**config.mk**
```make
export PLATFORM = ihp-sg13g2
export DESIGN_NAME = dcache_controller
export DESIGN_NICKNAME = d
export VERILOG_FILES = /design/src/rtl/dcache_controller.sv
export SDC_FILE = /design/constraint.sdc
export NUM_CORES = 1
export LEC_CHECK = 0
export ABC_AREA = 1
export ABC_CLOCK_PERIOD_IN_PS = 2730
export BUFFER_PORTS_ARGS = -buffer_cell sg13g2_buf_2
export CAP_MARGIN = 20
export CORE_MARGIN = 20
export CORE_UTILIZATION = 40
export CTS_BUF_LIST = sg13g2_buf_4 sg13g2_buf_8 sg13g2_buf_16
export DETAILED_ROUTE_END_ITERATION = 6
export PLACE_DENSITY = 0.69
export SETUP_SLACK_MARGIN = 0.15
export SLEW_MARGIN = 20
export SYNTH_ARGS = -nofsm -noshare
export SYNTH_HDL_FRONTEND = slang
export SYNTH_SLANG_ARGS = --single-unit
export TNS_END_PERCENT = 30
```
**constraint.sdc**
```tcl
create_clock -name clk -period 2.73 [get_ports clk]
set_input_delay 0.546 -clock clk [delete_from_list [all_inputs] [get_ports clk]]
set_output_delay 0.546 -clock clk [all_outputs]
set_load 0.03 [all_outputs]
```
**src/rtl/dcache_controller.sv**
```systemverilog
// -----------------------------------------------------------------------------
// dcache_controller
// Control FSM for a direct-mapped, write-allocate, write-back data cache.
// Sits between the CPU load/store port, the block-wide SRAM data array and a
// block-wide DRAM port. Owns the tag/valid/dirty state, drives the SRAM
// index and write strobe, and runs victim write-back and refill transactions
// over a req/ready handshake.
//
// Ports
//   clk, rst_n          clock (rising edge), asynchronous active-low reset
//   i_cpu_req/we/addr/wdata   CPU request; held by the CPU until o_cpu_ready
//   o_cpu_rdata/o_cpu_ready   load data and 1-cycle completion pulse
//   o_sram_we/index/wdata     block write port of the SRAM data array
//   i_sram_rdata              combinational SRAM read of o_sram_index
//   o_mem_req/we/addr/wdata   DRAM block request (held until i_mem_ready)
//   i_mem_rdata/i_mem_ready   refill data and 1-cycle DRAM completion pulse
// -----------------------------------------------------------------------------
module dcache_controller #(
  parameter int ADDR_W      = 16,
  parameter int WORD_W      = 16,
  parameter int BLOCK_WORDS = 4,
  parameter int INDEX_W     = 4,
  localparam int OFF_W      = $clog2(BLOCK_WORDS),
  localparam int TAG_W      = ADDR_W - INDEX_W - OFF_W
) (
  input  logic                                clk,
  input  logic                                rst_n,
  input  logic                                i_cpu_req,
  input  logic                                i_cpu_we,
  input  logic [ADDR_W-1:0]                   i_cpu_addr,
  input  logic [WORD_W-1:0]                   i_cpu_wdata,
  output logic [WORD_W-1:0]                   o_cpu_rdata,
  output logic                                o_cpu_ready,
  output logic                                o_sram_we,
  output logic [INDEX_W-1:0]                  o_sram_index,
  output logic [BLOCK_WORDS-1:0][WORD_W-1:0]  o_sram_wdata,
  input  logic [BLOCK_WORDS-1:0][WORD_W-1:0]  i_sram_rdata,
  output logic                                o_mem_req,
  output logic                                o_mem_we,
  output logic [ADDR_W-OFF_W-1:0]             o_mem_addr,
  output logic [BLOCK_WORDS-1:0][WORD_W-1:0]  o_mem_wdata,
  input  logic [BLOCK_WORDS-1:0][WORD_W-1:0]  i_mem_rdata,
  input  logic                                i_mem_ready
);

  localparam int LINES = 1 << INDEX_W;

  typedef enum logic [1:0] {
    S_IDLE,
    S_COMPARE,
    S_WRITEBACK,
    S_ALLOCATE
  } state_t;

  state_t                               r_state;
  logic [TAG_W-1:0]                     r_tag;
  logic [INDEX_W-1:0]                   r_idx;
  logic [OFF_W-1:0]                     r_off;
  logic                                 r_we;
  logic [WORD_W-1:0]                    r_wdata;
  logic [LINES-1:0]                     r_valid;
  logic [LINES-1:0]                     r_dirty;
  logic [TAG_W-1:0]                     r_tags [LINES];
  logic                                 r_mem_req;
  logic                                 r_mem_we;
  logic [ADDR_W-OFF_W-1:0]              r_mem_addr;
  logic [BLOCK_WORDS-1:0][WORD_W-1:0]   r_mem_wdata;

  logic                                 w_hit;
  logic                                 w_refill_done;
  logic [BLOCK_WORDS-1:0][WORD_W-1:0]   w_merged;

  // In IDLE the SRAM already looks at the incoming index, so the block is
  // on i_sram_rdata by the time COMPARE runs.
  assign o_sram_index = (r_state == S_IDLE) ? i_cpu_addr[OFF_W +: INDEX_W] : r_idx;

  assign w_hit = (r_state == S_COMPARE) && r_valid[r_idx] && (r_tags[r_idx] == r_tag);

  // r_mem_req gates completion so a stray ready pulse while the request is
  // not yet (re)raised cannot complete a transaction.
  assign w_refill_done = (r_state == S_ALLOCATE) && r_mem_req && i_mem_ready;

  // Store merge: the addressed word takes the CPU data, others keep SRAM data.
  genvar gi;
  generate
    for (gi = 0; gi < BLOCK_WORDS; gi++) begin : g_merge
      assign w_merged[gi] = (r_off == OFF_W'(gi)) ? r_wdata : i_sram_rdata[gi];
    end
  endgenerate

  assign o_cpu_ready  = w_hit;
  assign o_cpu_rdata  = (w_hit && !r_we) ? i_sram_rdata[r_off] : '0;
  assign o_sram_we    = (w_hit && r_we) || w_refill_done;
  assign o_sram_wdata = w_refill_done  ? i_mem_rdata :
                        (w_hit && r_we) ? w_merged    : '0;

  assign o_mem_req   = r_mem_req;
  assign o_mem_we    = r_mem_we;
  assign o_mem_addr  = r_mem_addr;
  assign o_mem_wdata = r_mem_wdata;

  // Tag array needs no reset: a tag is only meaningful when its valid bit is set.
  always_ff @(posedge clk) begin
    if (w_refill_done) begin
      r_tags[r_idx] <= r_tag;
    end
  end

  always_ff @(posedge clk or negedge rst_n) begin
    if (!rst_n) begin
      r_state     <= S_IDLE;
      r_tag       <= '0;
      r_idx       <= '0;
      r_off       <= '0;
      r_we        <= 1'b0;
      r_wdata     <= '0;
      r_valid     <= '0;
      r_dirty     <= '0;
      r_mem_req   <= 1'b0;
      r_mem_we    <= 1'b0;
      r_mem_addr  <= '0;
      r_mem_wdata <= '0;
    end else begin
      case (r_state)
        S_IDLE: begin
          if (i_cpu_req) begin
            r_tag   <= i_cpu_addr[ADDR_W-1 -: TAG_W];
            r_idx   <= i_cpu_addr[OFF_W +: INDEX_W];
            r_off   <= i_cpu_addr[OFF_W-1:0];
            r_we    <= i_cpu_we;
            r_wdata <= i_cpu_wdata;
            r_state <= S_COMPARE;
          end
        end

        S_COMPARE: begin
          if (w_hit) begin
            if (r_we) begin
              r_dirty[r_idx] <= 1'b1;
            end
            r_state <= S_IDLE;
          end else if (r_valid[r_idx] && r_dirty[r_idx]) begin
            // Victim block is on i_sram_rdata now; capture it so the DRAM
            // sees a stable write-back payload for the whole wait.
            r_mem_req   <= 1'b1;
            r_mem_we    <= 1'b1;
            r_mem_addr  <= {r_tags[r_idx], r_idx};
            r_mem_wdata <= i_sram_rdata;
            r_state     <= S_WRITEBACK;
          end else begin
            r_mem_req   <= 1'b1;
            r_mem_we    <= 1'b0;
            r_mem_addr  <= {r_tag, r_idx};
            r_mem_wdata <= '0;
            r_state     <= S_ALLOCATE;
          end
        end

        S_WRITEBACK: begin
          if (r_mem_req && i_mem_ready) begin
            // Request drops for one cycle; ALLOCATE re-raises it.
            r_mem_req      <= 1'b0;
            r_dirty[r_idx] <= 1'b0;
            r_state        <= S_ALLOCATE;
          end
        end

        S_ALLOCATE: begin
          if (r_mem_req) begin
            if (i_mem_ready) begin
              r_mem_req      <= 1'b0;
              r_valid[r_idx] <= 1'b1;
              r_dirty[r_idx] <= 1'b0;
              r_state        <= S_COMPARE;
            end
          end else begin
            r_mem_req   <= 1'b1;
            r_mem_we    <= 1'b0;
            r_mem_addr  <= {r_tag, r_idx};
            r_mem_wdata <= '0;
          end
        end

        default: r_state <= S_IDLE;
      endcase
    end
  end

endmodule

```
==> results.txt, run 1 <==
The die area came out at 0.104 mm². In this design, the stage delay of the slowest critical-path cell is 240 ps. The initial DRC count is 1211. The peak supply drop came out at 24.8 mV. The net switching power is 6700 µW. Clock-pin slew was measured on the worst setup and hold paths at 20 ps. In this run the vertical extent of the chip is 322 µm.

0 antenna diodes ended up in the layout. By area the synthesized netlist is led by sg13g2_dfrbpq_1, sg13g2_nand2_1, sg13g2_o21ai_1. The maximum clock path buffer count came out at 3. The number of routed nets with antenna violations is 0.

The clock net in this run drives a total of 307 sinks. Synthesis inferred 307 register bits. Static timing analysis puts the maximum clock frequency at 344 MHz. The average instance area after synthesis is 14.5 µm². The critical hold path startpoint is r_valid[15]$_DFFE_PN0P_.

The number of detailed-routing iterations run before antenna repair is 5. The latest clock arrival within the worst-skew pair came out at 270 ps. The initial core utilization is 40.9%. The filler cells instantiated in the layout total 4565. The growth of design area from synthesis to finish came out at 24.7%. The overall global routing resource usage is 11.0%.

The number of buffers and inverters on the critical path is 5. Of the post-synthesis cell area, the dominant cell type holds 47.3%. The first-pass GRT wire length is 130000 µm.

After floorplanning, the core was sized to cover 0.0777 mm². The die width is 322 µm. The via count is 17600. For hold timing, the worst endpoint is r_valid[15]$_DFFE_PN0P_. The TritonCTS clock tree is built. The flow ran to the end, but the final reports show violations. The kind of start point of the critical path is a register. The HPWL after detailed placement is 74300 µm. The library cell used most frequently in the layout, excluding fill and tap cells, is sg13g2_nand2_1. The count of boundary I/O pins came out at 331.

The synthesized design spends more area on one cell type than any other, namely sg13g2_dfrbpq_1. Across all register-to-register paths, the minimum setup slack is -90 ps. The per-cell routed wire length came out at 31.5 µm. The aggregate global routing overflow is 0. The worst path setup slack after routing is -175 ps. The clock network accounts for 19.9% of the total power. The path class of the tightest hold or removal check is register to register. In the layout the commonest cells are sg13g2_nand2_1, sg13g2_buf_2, sg13g2_o21ai_1, sg13g2_dfrbpq_1, sg13g2_buf_1. The share of cells above drive strength 1 came out at 25.4%.

The number of max-fanout violations in the final report came to 0. The internal power of the cells came out at 13800 µW. The master cell of the clock root buffer is sg13g2_buf_16. The cell area after technology mapping came out at 0.0318 mm². For this floorplan the total number of well-tap instances is 0. Along the worst hold path, the cell count comes to 1. The count of endpoints failing setup in the final report is 131.

The number of I/O port buffers is 330. The combinational share of power is 34.7%. The slowest cell on the critical path is sg13g2_dfrbpq_2. The number of failing hold endpoints at the final stage is 0. The end-of-flow core utilization is 51.0%. In this run the critical register-to-register path is captured at o_mem_wdata[59]$_DFFE_PN0P_. The tool flagged a number of max-cap violations equal to 0. The yosys synthesis warning count is 1.

The number of buffers created by CTS came out at 48. The number of levels the H-tree was split into came out at 3. Power spread over the standard cell area amounts to 516 mW/mm². The via density per instance is 6.06. The start-to-end type of the worst setup path is register to output port. Of the available clock period, the critical path in the final layout requires 106%. Among the stages of the critical path, the cell type that occurs most often is sg13g2_nor2_2. The via count of the first global-routing pass came out at 17100. The number of instances in the synthesized netlist is 2191. Summed over all layers, the routed wires come to 91300 µm.

The total negative slack came out at -7200 ps. The initial antenna violation count came out at 0. Of the total power, registers draw 45.5%. The final critical-path required period is 2910 ps. The switching fraction of total power is 32.7%. The count of pins over their slew limit is 0. At the worst endpoint, the required time is 2180 ps. The placement row count is 73. The total number of nets in the final design is 3059. Traced cell by cell, the critical path runs through nor2_2 > buf_8 > buf_2 > nand2_1 > nand2_1 > nor2_2 > nor2_2 > nor2_2 > nand3_1 > nand2_2 > nand3b_1 > nor3_2 > nand3_1 > buf_8 > buf_2 > o21ai_1 > buf_2.

At the pin with the least slew margin, the transition time is 400 ps. The global placement routability congestion came out at 0.593. The cell type group with the largest total delay on the critical path is simple AND/OR/NAND/NOR gates. The checks that failed: negative setup slack. Synthesis instantiated 32 different standard cells from the library. The largest fanout on the critical path came out at 7.

The detailed-route DRC error count is 0. The data arrival time of the critical path is 2360 ps. The share of the Yosys chip area taken by registers is 47.3%. The static leakage is 2.62 µW.

The cell depth of the worst flop-to-flop path is 29. The normalized max-slew margin came out at 84.0%. Setup repair after global routing could not meet its margin everywhere. The source of the worst register-to-register timing path is r_idx[1]$_DFFE_PN0P_. Entering global routing, the biggest net connects 9 pins. The clock skew is 11.6 ps. The worst setup path is captured at an output port.
## Yosys cell counts, drive strengths merged
library cell,n
nand2,749
o21ai,314
dfrbpq,307
nor2,213
buf,180
nand3,157
inv,88
a21oi,62
a22oi,42
nor2b,32
nand2b,18
nand4,17
a21o,3
and2,2
nor3,2
dlygate4sd2,1
mux2,1
nand3b,1
tiehi,1
xnor2,1
## final cells by class
cell class | instances | area (µm²) | area share, %
flip-flops and latches | 307 | 15000 | 37.9
multi-input cells | 1614 | 13900 | 35.1
repair buffers | 675 | 6770 | 17.1
clock buffers | 50 | 2270 | 5.72
tie cells | 160 | 1160 | 2.93
inverters | 88 | 515 | 1.30
## metal layers
layer,up-vias,wire (µm),global-route usage [%]
Metal1,8599,-,-
Metal2,8193,44400,26.2
Metal3,726,40700,17.9
Metal4,33,5770,0.495
Metal5,-,357,0.0961
## power by group through the flow
| stage | sequential [µW] | clock (µW) | combinational (µW) |
|---|---|---|---|
| after floorplan | 9280 | 0 | 4480 |
| after global placement | 9270 | 0 | 6040 |
| after detailed placement | 9310 | 0 | 6170 |
| after CTS | 9280 | 4070 | 6500 |
| after global routing | 9430 | 4230 | 7710 |
| final | 9310 | 4070 | 7090 |
## per-stage QoR
step | power [µW] | std cells | setup WS, ps | hold slack, ps | instance area (µm²)
global route | 21400 | 2894 | -324 | 290 | 39700
CTS | 19800 | 2875 | -103 | 283 | 38800
finish | 20500 | 2894 | -175 | 279 | 39700
global placement | 15300 | 2798 | 93.5 | 273 | 35700
floorplan | 13800 | 2350 | 433 | 263 | 33000
detailed placement | 15500 | 2798 | 49.5 | 276 | 35700
## state kept, by name, indices dropped and copies added (netlist names), 2 cells and up
register / cells
r_dirty: 16
r_wdata: 16
r_off: 2
o_mem_addr: 14
r_idx: 4
r_tags: 160
o_mem_wdata: 64
r_tag: 10
r_state: 2
r_valid: 16
## how the worst max path moves through the flow
stage	startpoint	to	depth (start not counted)
2_1_floorplan	r_idx[0]$_DFFE_PN0P_	o_cpu_rdata[10]	22
3_3_place_gp	r_idx[1]$_DFFE_PN0P_	o_sram_wdata[6]	17
3_5_place_dp	r_idx[1]$_DFFE_PN0P_	o_sram_wdata[27]	19
4_1_cts	r_idx[1]$_DFFE_PN0P_	o_sram_wdata[54]	18
5_1_grt	r_idx[1]$_DFFE_PN0P_	o_sram_wdata[13]	16
6_report	r_idx[1]$_DFFE_PN0P_	o_sram_wdata[13]	17
## cell families (layout without fill, tap and decap cells)
group                  count (synthesis)  after routing  synth area share [%]
AO/OA/AOI/OAI                        421            421                  12.3
AND/OR/NAND/NOR                     1191           1191                  30.1
other                                  1            160                0.0228
buffers and inverters                269            813                  10.1
flip-flops                           307            307                  47.3
multiplexers                           1              1                0.0570
XOR/XNOR                               1              1                0.0456
## timing repair
action,CTS,global route
gates resized for setup,111,128
endpoints found under the setup margin,82,161
hold buffers,0,0
pin swaps,18,17
setup buffers,27,19
Power figures use the tool's default switching activity.
==> inputs of run 2 (changes only) <==
--- a/config.mk
+++ b/config.mk
@@ -6,14 +6,13 @@
 export NUM_CORES = 1
 export LEC_CHECK = 0
 export ABC_AREA = 1
-export ABC_CLOCK_PERIOD_IN_PS = 2730
+export ABC_CLOCK_PERIOD_IN_PS = 2400
 export BUFFER_PORTS_ARGS = -buffer_cell sg13g2_buf_2
 export CAP_MARGIN = 20
-export CORE_MARGIN = 20
 export CORE_UTILIZATION = 40
 export CTS_BUF_LIST = sg13g2_buf_4 sg13g2_buf_8 sg13g2_buf_16
 export DETAILED_ROUTE_END_ITERATION = 6
-export PLACE_DENSITY = 0.69
+export PLACE_DENSITY = 0.71
 export SETUP_SLACK_MARGIN = 0.15
 export SLEW_MARGIN = 20
 export SYNTH_ARGS = -nofsm -noshare
==> constraint.sdc (replaced) <==
create_clock -name clk -period 2.4 [get_ports clk]
set_input_delay 0.48 -clock clk [delete_from_list [all_inputs] [get_ports clk]]
set_output_delay 0.48 -clock clk [all_outputs]
set_load 0.03 [all_outputs]
==> run 2 against run 1 <==
The run still ends with negative setup slack unresolved. Non-clock buffer count is 73 higher. Routed wire length is 0.42% higher. Global-route usage is 0.40 points higher. Combinational power is 21% higher. Critical path type is now register to register. Largest cell class unchanged.
==> results.txt, run 2 (synthesis results as in run 1) <==
The first-pass GRT wire length is 132000 µm. After the last flow step, the layout net total stands at 3132. The kind of start point of the critical path is a register. The clock skew is 11.2 ps. The antenna diode count came out at 0. The height of the die came out at 317 µm.

During I/O placement, the number of pins put on the boundary was 331. At the later pin of the worst-skew pair, clock insertion delay measures 270 ps. The pin count of the biggest net entering global routing came out at 9. After detailed placement, the total cell area comes to 0.0364 mm². More flip-flops sit in one register than any other, and that register is r_tags. The part of the cycle the worst path needs is 123%.

In this run the clock root is driven by a sg13g2_buf_16. The total non-filler cell area in the finished layout came out at 0.0406 mm². The final wirelength is 91700 µm.

The worst setup path is of the register to register kind. The cell type group with the largest total delay on the critical path is buffers and inverters. The max-cap check violation count came out at 0. The worst-case setup slack after placement is -169 ps. The static leakage is 2.66 µW.

The peak supply drop is 26.0 mV. The die area came out at 0.100 mm². The number of routed nets with antenna violations came out at 0. The clock passes through at most 3 buffers. Row generation in the floorplan step produced 74 rows. The count of pins over their slew limit is 0.

The clock-pin transition on the worst setup and hold timing paths came out at 20 ps. In this design, the critical path's most frequently occurring cell is sg13g2_buf_2. CTS saw 307 sinks. The detailed-route DRC error count came out at 0. TritonCTS built the clock tree.

Setup repair after global routing could not meet its margin everywhere. The via count of the first global-routing pass is 17300. The number of max-fanout violations in the final report is 0. The die width is 317 µm.

Leaving out fill and tap cells, the most frequent cell in the layout is sg13g2_nand2_1. The overall global routing resource usage is 11.4%. The number of tap instances came out at 0. The aggregate global routing overflow came out at 0.

The via count came out at 18000. After the flow finishes, the layout carries non-filler instances totaling 2967. The data arrival time of the critical path is 3110 ps. The required time of the critical path is 2550 ps. The per-cell routed wire length is 30.9 µm. The standard cell core area came out at 0.0787 mm². The number of flip-flops in the largest register came out at 160. The initial antenna violation count came to 0.

The growth of design area from synthesis to finish is 27.5%. The detailed router finished its first iteration with 1293 violations. The largest fanout on the critical path came out at 5.

The share of cells above drive strength 1 came out at 25.1%. The global placement routability congestion is 0.663. The HPWL after detailed placement is 73500 µm. The final reports fail on negative setup slack.

The routing usage on Metal2 is 27.2%. The via density per instance came out at 6.08. In the layout the commonest cells are sg13g2_nand2_1, sg13g2_buf_2, sg13g2_o21ai_1, sg13g2_dfrbpq_1, sg13g2_buf_1. The number of buffers created by CTS is 48. The upper clock frequency limit came out at 338 MHz. The Metal3 routing resource usage after global routing is 18.6%.

The final critical-path required period came out at 2960 ps. The count of buffers added on input and output ports is 330. The largest stage delay on the critical path came out at 230 ps. The initial core utilization came out at 40.4%. Setup violations remaining at the end of the flow were counted as 83. The layer flagged by global routing as most heavily used is Metal2. STA classifies the critical path endpoint as a register. The flow ran to the end, but the final reports show violations. The type of the most critical hold path is register to register. For this run, the share of the core covered by cells in the final layout is 51.5%. The number of levels the H-tree was split into is 3.

The Metal4 track demand over resource is 0.645%. The power density over the cells is 586 mW/mm². The worst path setup slack after routing came out at -558 ps. The number of buffers and inverters on the critical path is 26. The measured slew at the worst slew-check pin came out at 363 ps. The number of detailed-routing iterations run before antenna repair came out at 5. The number of failing hold endpoints at the final stage is 0.

The number of instances in the placed design came out at 2842. The worst pin sits at a relative slew slack of 85.5%. On the critical path, the stage with the largest delay is an instance of sg13g2_dfrbpq_2.
==> run 2: changes by cell type in the layout (fill, tap and decap cells not counted), moves of 2 or more <==
cell	change
sg13g2_buf_4	+6
sg13g2_a21oi_1	-12
sg13g2_buf_16	+2
sg13g2_buf_8	+18
sg13g2_buf_2	+12
sg13g2_nand2_1	+52
sg13g2_a21oi_2	+12
sg13g2_nor2_2	+9
sg13g2_nor2_1	-9
sg13g2_buf_1	+35
sg13g2_nand2_2	-52
==> run 2: report_power, final <==
part           switching (µW)  internal (µW)
Combinational            5300           3280
Clock                    1580           3030
Sequential                902           9680
Total                    7780          16000
==> run 2: worst paths after layout <==
path	startpoint	endpoint	slack, ps	depth (start not counted)
max in group asynchronous	rst_n	o_mem_wdata[4]$_DFFE_PN0P_	1150	4
min in group asynchronous	rst_n	o_mem_wdata[21]$_DFFE_PN0P_	570	2
setup reg to reg	r_idx[1]$_DFFE_PN0P_	o_mem_addr[12]$_DFFE_PN0P_	-560	37
setup / recovery	r_idx[1]$_DFFE_PN0P_	o_mem_addr[12]$_DFFE_PN0P_	-560	37
hold reg to reg	r_valid[12]$_DFFE_PN0P_	r_valid[12]$_DFFE_PN0P_	280	1
hold / removal	r_valid[12]$_DFFE_PN0P_	r_valid[12]$_DFFE_PN0P_	280	1
==> run 2: cell type report <==
type | count | area, µm²
Fill cell | 4507 | 38100
Multi-Input combinational cell | 1614 | 13800
Clock buffer | 50 | 2270
Sequential cell | 307 | 15000
Timing Repair Buffer | 748 | 7730
Inverter | 88 | 517
Tie cell | 160 | 1160
==> run 2: repair_timing <==
item                                    in CTS  in global routing
hold endpoints to repair                     0                  0
gates resized for setup                    118                107
hold buffers                                 0                  0
setup buffers                               38                 37
endpoints found under the setup margin     110                165
pin swaps                                   33                 21
==> run 2: routing by layer <==
metal,wire length (µm),part of all wire (%)
Metal2,44300,48
Metal3,40700,44
Metal4,6320,6.9
Metal5,345,0.38
==> run 2: stage by stage <==
stage                     setup TNS, ps  total power (µW)  hold WS [ps]
after detailed placement          -7370             18000           274
after global routing             -50430             24800           288
after CTS                        -26080             23100           281
after floorplan                       0             15700           263
final                            -31870             23800           281
after global placement            -3550             17800           274
==> inputs of run 3 (changes only) <==
--- a/config.mk
+++ b/config.mk
@@ -9,10 +9,12 @@
 export ABC_CLOCK_PERIOD_IN_PS = 2400
 export BUFFER_PORTS_ARGS = -buffer_cell sg13g2_buf_2
 export CAP_MARGIN = 20
-export CORE_UTILIZATION = 40
+export CELL_PAD_IN_SITES_DETAIL_PLACEMENT = 1
+export CELL_PAD_IN_SITES_GLOBAL_PLACEMENT = 2
+export CORE_UTILIZATION = 33
 export CTS_BUF_LIST = sg13g2_buf_4 sg13g2_buf_8 sg13g2_buf_16
 export DETAILED_ROUTE_END_ITERATION = 6
-export PLACE_DENSITY = 0.71
+export PLACE_DENSITY = 0.87
 export SETUP_SLACK_MARGIN = 0.15
 export SLEW_MARGIN = 20
 export SYNTH_ARGS = -nofsm -noshare
==> run 3 against run 2 <==
The run still ends with negative setup slack unresolved. Cell count fell by 0.61%. Clock-buffer cell count stayed put. Power rose by 0.72%. Register-to-register slack better by 250 ps. Flip-flop and latch count stayed put. Clock skew rose by 2.3 ps. Critical endpoint is now o_sram_wdata[28]. Largest cell class unchanged. Highest routed layer unchanged.
==> results.txt, run 3 (synthesis results as in run 1) <==
Tracing the worst setup path back leads to its startpoint at r_idx[0]$_DFFE_PN0P_. The flow ran to the end, but the final reports show violations. The number of detailed-routing iterations run before antenna repair is 5. The power after layout came out at 23900 µW. The number of fill cells in the layout is 6828. By instance count, the cell type seen most on the critical path is sg13g2_nand2_2.

The final critical-path required period came out at 2790 ps. The number of levels the H-tree was split into came out at 3. For this block, the initial DRC count from the detailed router was 1142. Detailed placement finished with a half-perimeter wire length of 86100 µm. The routed length on Metal2 came out at 54500 µm. The clock-pin transition on the worst setup and hold timing paths came out at 30 ps. The worst path uses 116% of the clock period. The area growth from synthesis to layout is 28.2%. The die width came out at 345 µm. TritonCTS built the clock tree.

In this run the critical register-to-register path is launched from r_idx[0]$_DFFE_PN0P_. Leaving out fill and tap cells, the most frequent cells in the layout are sg13g2_nand2_1, sg13g2_buf_2, sg13g2_o21ai_1, sg13g2_dfrbpq_1, sg13g2_buf_1. The worst hold path belongs to the class register to register. The longest clock path from root to sink contains 3 buffers. The sequential cell area is 0.0150 mm². The number of buffers created by CTS is 48. Tap insertion was completed with 0 tapcells. Setup repair after global routing could not meet its margin everywhere. The checks that failed: negative setup slack. Walking the worst path, the cells encountered are buf_8 > inv_8 > nor2_2 > buf_8 > buf_16 > buf_1 > nand2_2 > nand2_2 > nor2_2 > nor2_2 > nor2_2 > nand2_2 > nand2_2 > nand2_2 > nand3b_1 > nor3_2 > nand3_1 > buf_8 > buf_4 > buf_1 > o21ai_1 > buf_2. Entering global routing, the biggest net connects 9 pins. The endpoint identified for the worst register-to-register timing path is o_mem_addr[8]$_DFFE_PN0P_. The antenna diode count came out at 0.

The via count came out at 17900. The hold buffer count at cts is 0. Of the cells placed in the final design, the portion with a size suffix greater than 1 is 26.7%. Setup violations remaining at the end of the flow were counted as 157. The normalized max-slew margin came out at 84.1%. The most critical setup path has its endpoint at o_sram_wdata[28]. The Metal3 routing resource usage after global routing came out at 17.5%.

Global routing used 11.0% of the available tracks across all layers. In this run the static leakage power is 3.37 µW. The critical path in this run is classified as register to output port. The final layout contains routed wiring with a total length of 105000 µm. The per-cell routed wire length is 35.6 µm. The count of boundary I/O pins is 331. Buffers placed on the I/O ports in this run total 330. The first-pass GRT wire length is 147000 µm. The measured slew at the worst slew-check pin came out at 397 ps. The largest stage delay on the critical path is 190 ps. The via count of the first global-routing pass is 18200. For this design, the slowest cell found on the critical path is sg13g2_dfrbpq_1. The standard cell core area came out at 0.0949 mm². Of all nets on the critical path, the largest fanout is 7. The initial core utilization is 33.5%. The height of the die is 345 µm.

The Metal4 track demand over resource came out at 0.576%. The number of max-fanout violations in the final report was 0. The count of pins over their slew limit is 0. The data arrival time of the critical path came out at 2310 ps. The end-of-flow core utilization came out at 42.9%. The worst setup path is captured at an output port. The number of failing hold endpoints at the final stage came out at 0. The global placement routability congestion came out at 0.596. The library cell used most frequently in the layout, excluding fill and tap cells, is sg13g2_nand2_1. The peak supply drop came out at 11.7 mV. The total number of nets in the final design is 3113.

The power density over the cells is 587 mW/mm². Across all setup checks in the final design, the least slack found is -391 ps. The number of routed nets with antenna violations came out at 0. The routed wire length on Metal3 is 45600 µm. The tool flagged a number of max-cap violations equal to 0.

The latest clock arrival within the worst-skew pair came out at 280 ps. In this run the clock root is driven by a sg13g2_buf_16. STA classifies the critical path startpoint as a register. The clock skew came out at 13.6 ps.

The routing usage on Metal2 is 26.7%. The final hold slack is 282 ps. The placement row count came out at 81. The via density per instance is 6.07.

The die area came out at 0.119 mm². The cell depth of the worst flop-to-flop path came out at 33. CTS saw 307 sinks. The routed design uses 4840 µm of Metal4 wire. The initial antenna violation count is 0. The aggregate global routing overflow is 0. Across all register-to-register paths, the minimum setup slack is -310 ps. Derived from the worst setup path, the maximum achievable clock frequency is 358 MHz. The area of combinational cells with multiple inputs came out at 0.0140 mm². The number of flip-flops in the largest register came out at 160. r_tags holds more flip-flops than any other register.

Metal2 is the most crowded layer. The detailed-route DRC error count is 0. The required time of the critical path came out at 1920 ps.
==> run 3: cell types whose count changed in the layout (fill, tap and decap cells not counted), sizes merged <==
cell and change:
buf -19, inv +1
==> run 3: worst min-delay path by stage <==
stage	startpoint	to	slack, ps	cells past startpoint
final	r_valid[13]$_DFFE_PN0P_	r_valid[13]$_DFFE_PN0P_	280	1
after global routing	r_valid[12]$_DFFE_PN0P_	r_valid[12]$_DFFE_PN0P_	300	1
after CTS	r_valid[13]$_DFFE_PN0P_	r_valid[13]$_DFFE_PN0P_	280	1
after detailed placement	r_valid[13]$_DFFE_PN0P_	r_valid[13]$_DFFE_PN0P_	280	1
after global placement	r_valid[13]$_DFFE_PN0P_	r_valid[13]$_DFFE_PN0P_	270	1
after floorplan	r_valid[10]$_DFFE_PN0P_	r_valid[10]$_DFFE_PN0P_	260	1
==> run 3: through the flow <==
step / worst slack (ps) / area, µm² / setup TNS [ps] / instances
floorplan: 169 / 33000 / 0 / 2350
global placement: -116 / 36600 / -5830 / 2858
detailed placement: -222 / 36600 / -11650 / 2860
CTS: -423 / 39900 / -36410 / 2931
global route: -591 / 40800 / -74110 / 2949
finish: -391 / 40800 / -44630 / 2949
==> run 3: cell type report <==
| type | count | area share (%) |
|---|---|---|
| clock buffer | 50 | 5.51 |
| clock inverter | 1 | 0.0178 |
| inverter | 88 | 1.31 |
| multi-input combinational | 1614 | 34.4 |
| sequential | 307 | 36.9 |
| tie | 160 | 2.85 |
| timing repair buffer | 729 | 19.0 |
==> run 3: what timing repair did <==
| action | in CTS | in global routing |
|---|---|---|
| endpoints found under the setup margin | 111 | 178 |
| gates resized for setup | 162 | 119 |
| setup buffers | 20 | 18 |
| cloned | 0 | 0 |
| pin swaps | 41 | 85 |
==> run 3: worst max-delay path, delay by kind of cell, from the launching register on <==
family          cells  cell delay, ps
buf+inv             9             900
flops               1             190
simple gates       12             840
compound gates      1             120
==> run 3: routing by layer <==
layer,vias up,part of all wire [%]
Metal4,10,4.6
Metal3,575,43
Metal2,8574,52
Metal1,8727,-
Metal5,-,0.13
==> run 3: power breakdown <==
part           switching (µW)  internal, µW  total [µW]
sequential                874          9680       10600
combinational            5550          3250        8800
clock                    1590          3000        4600
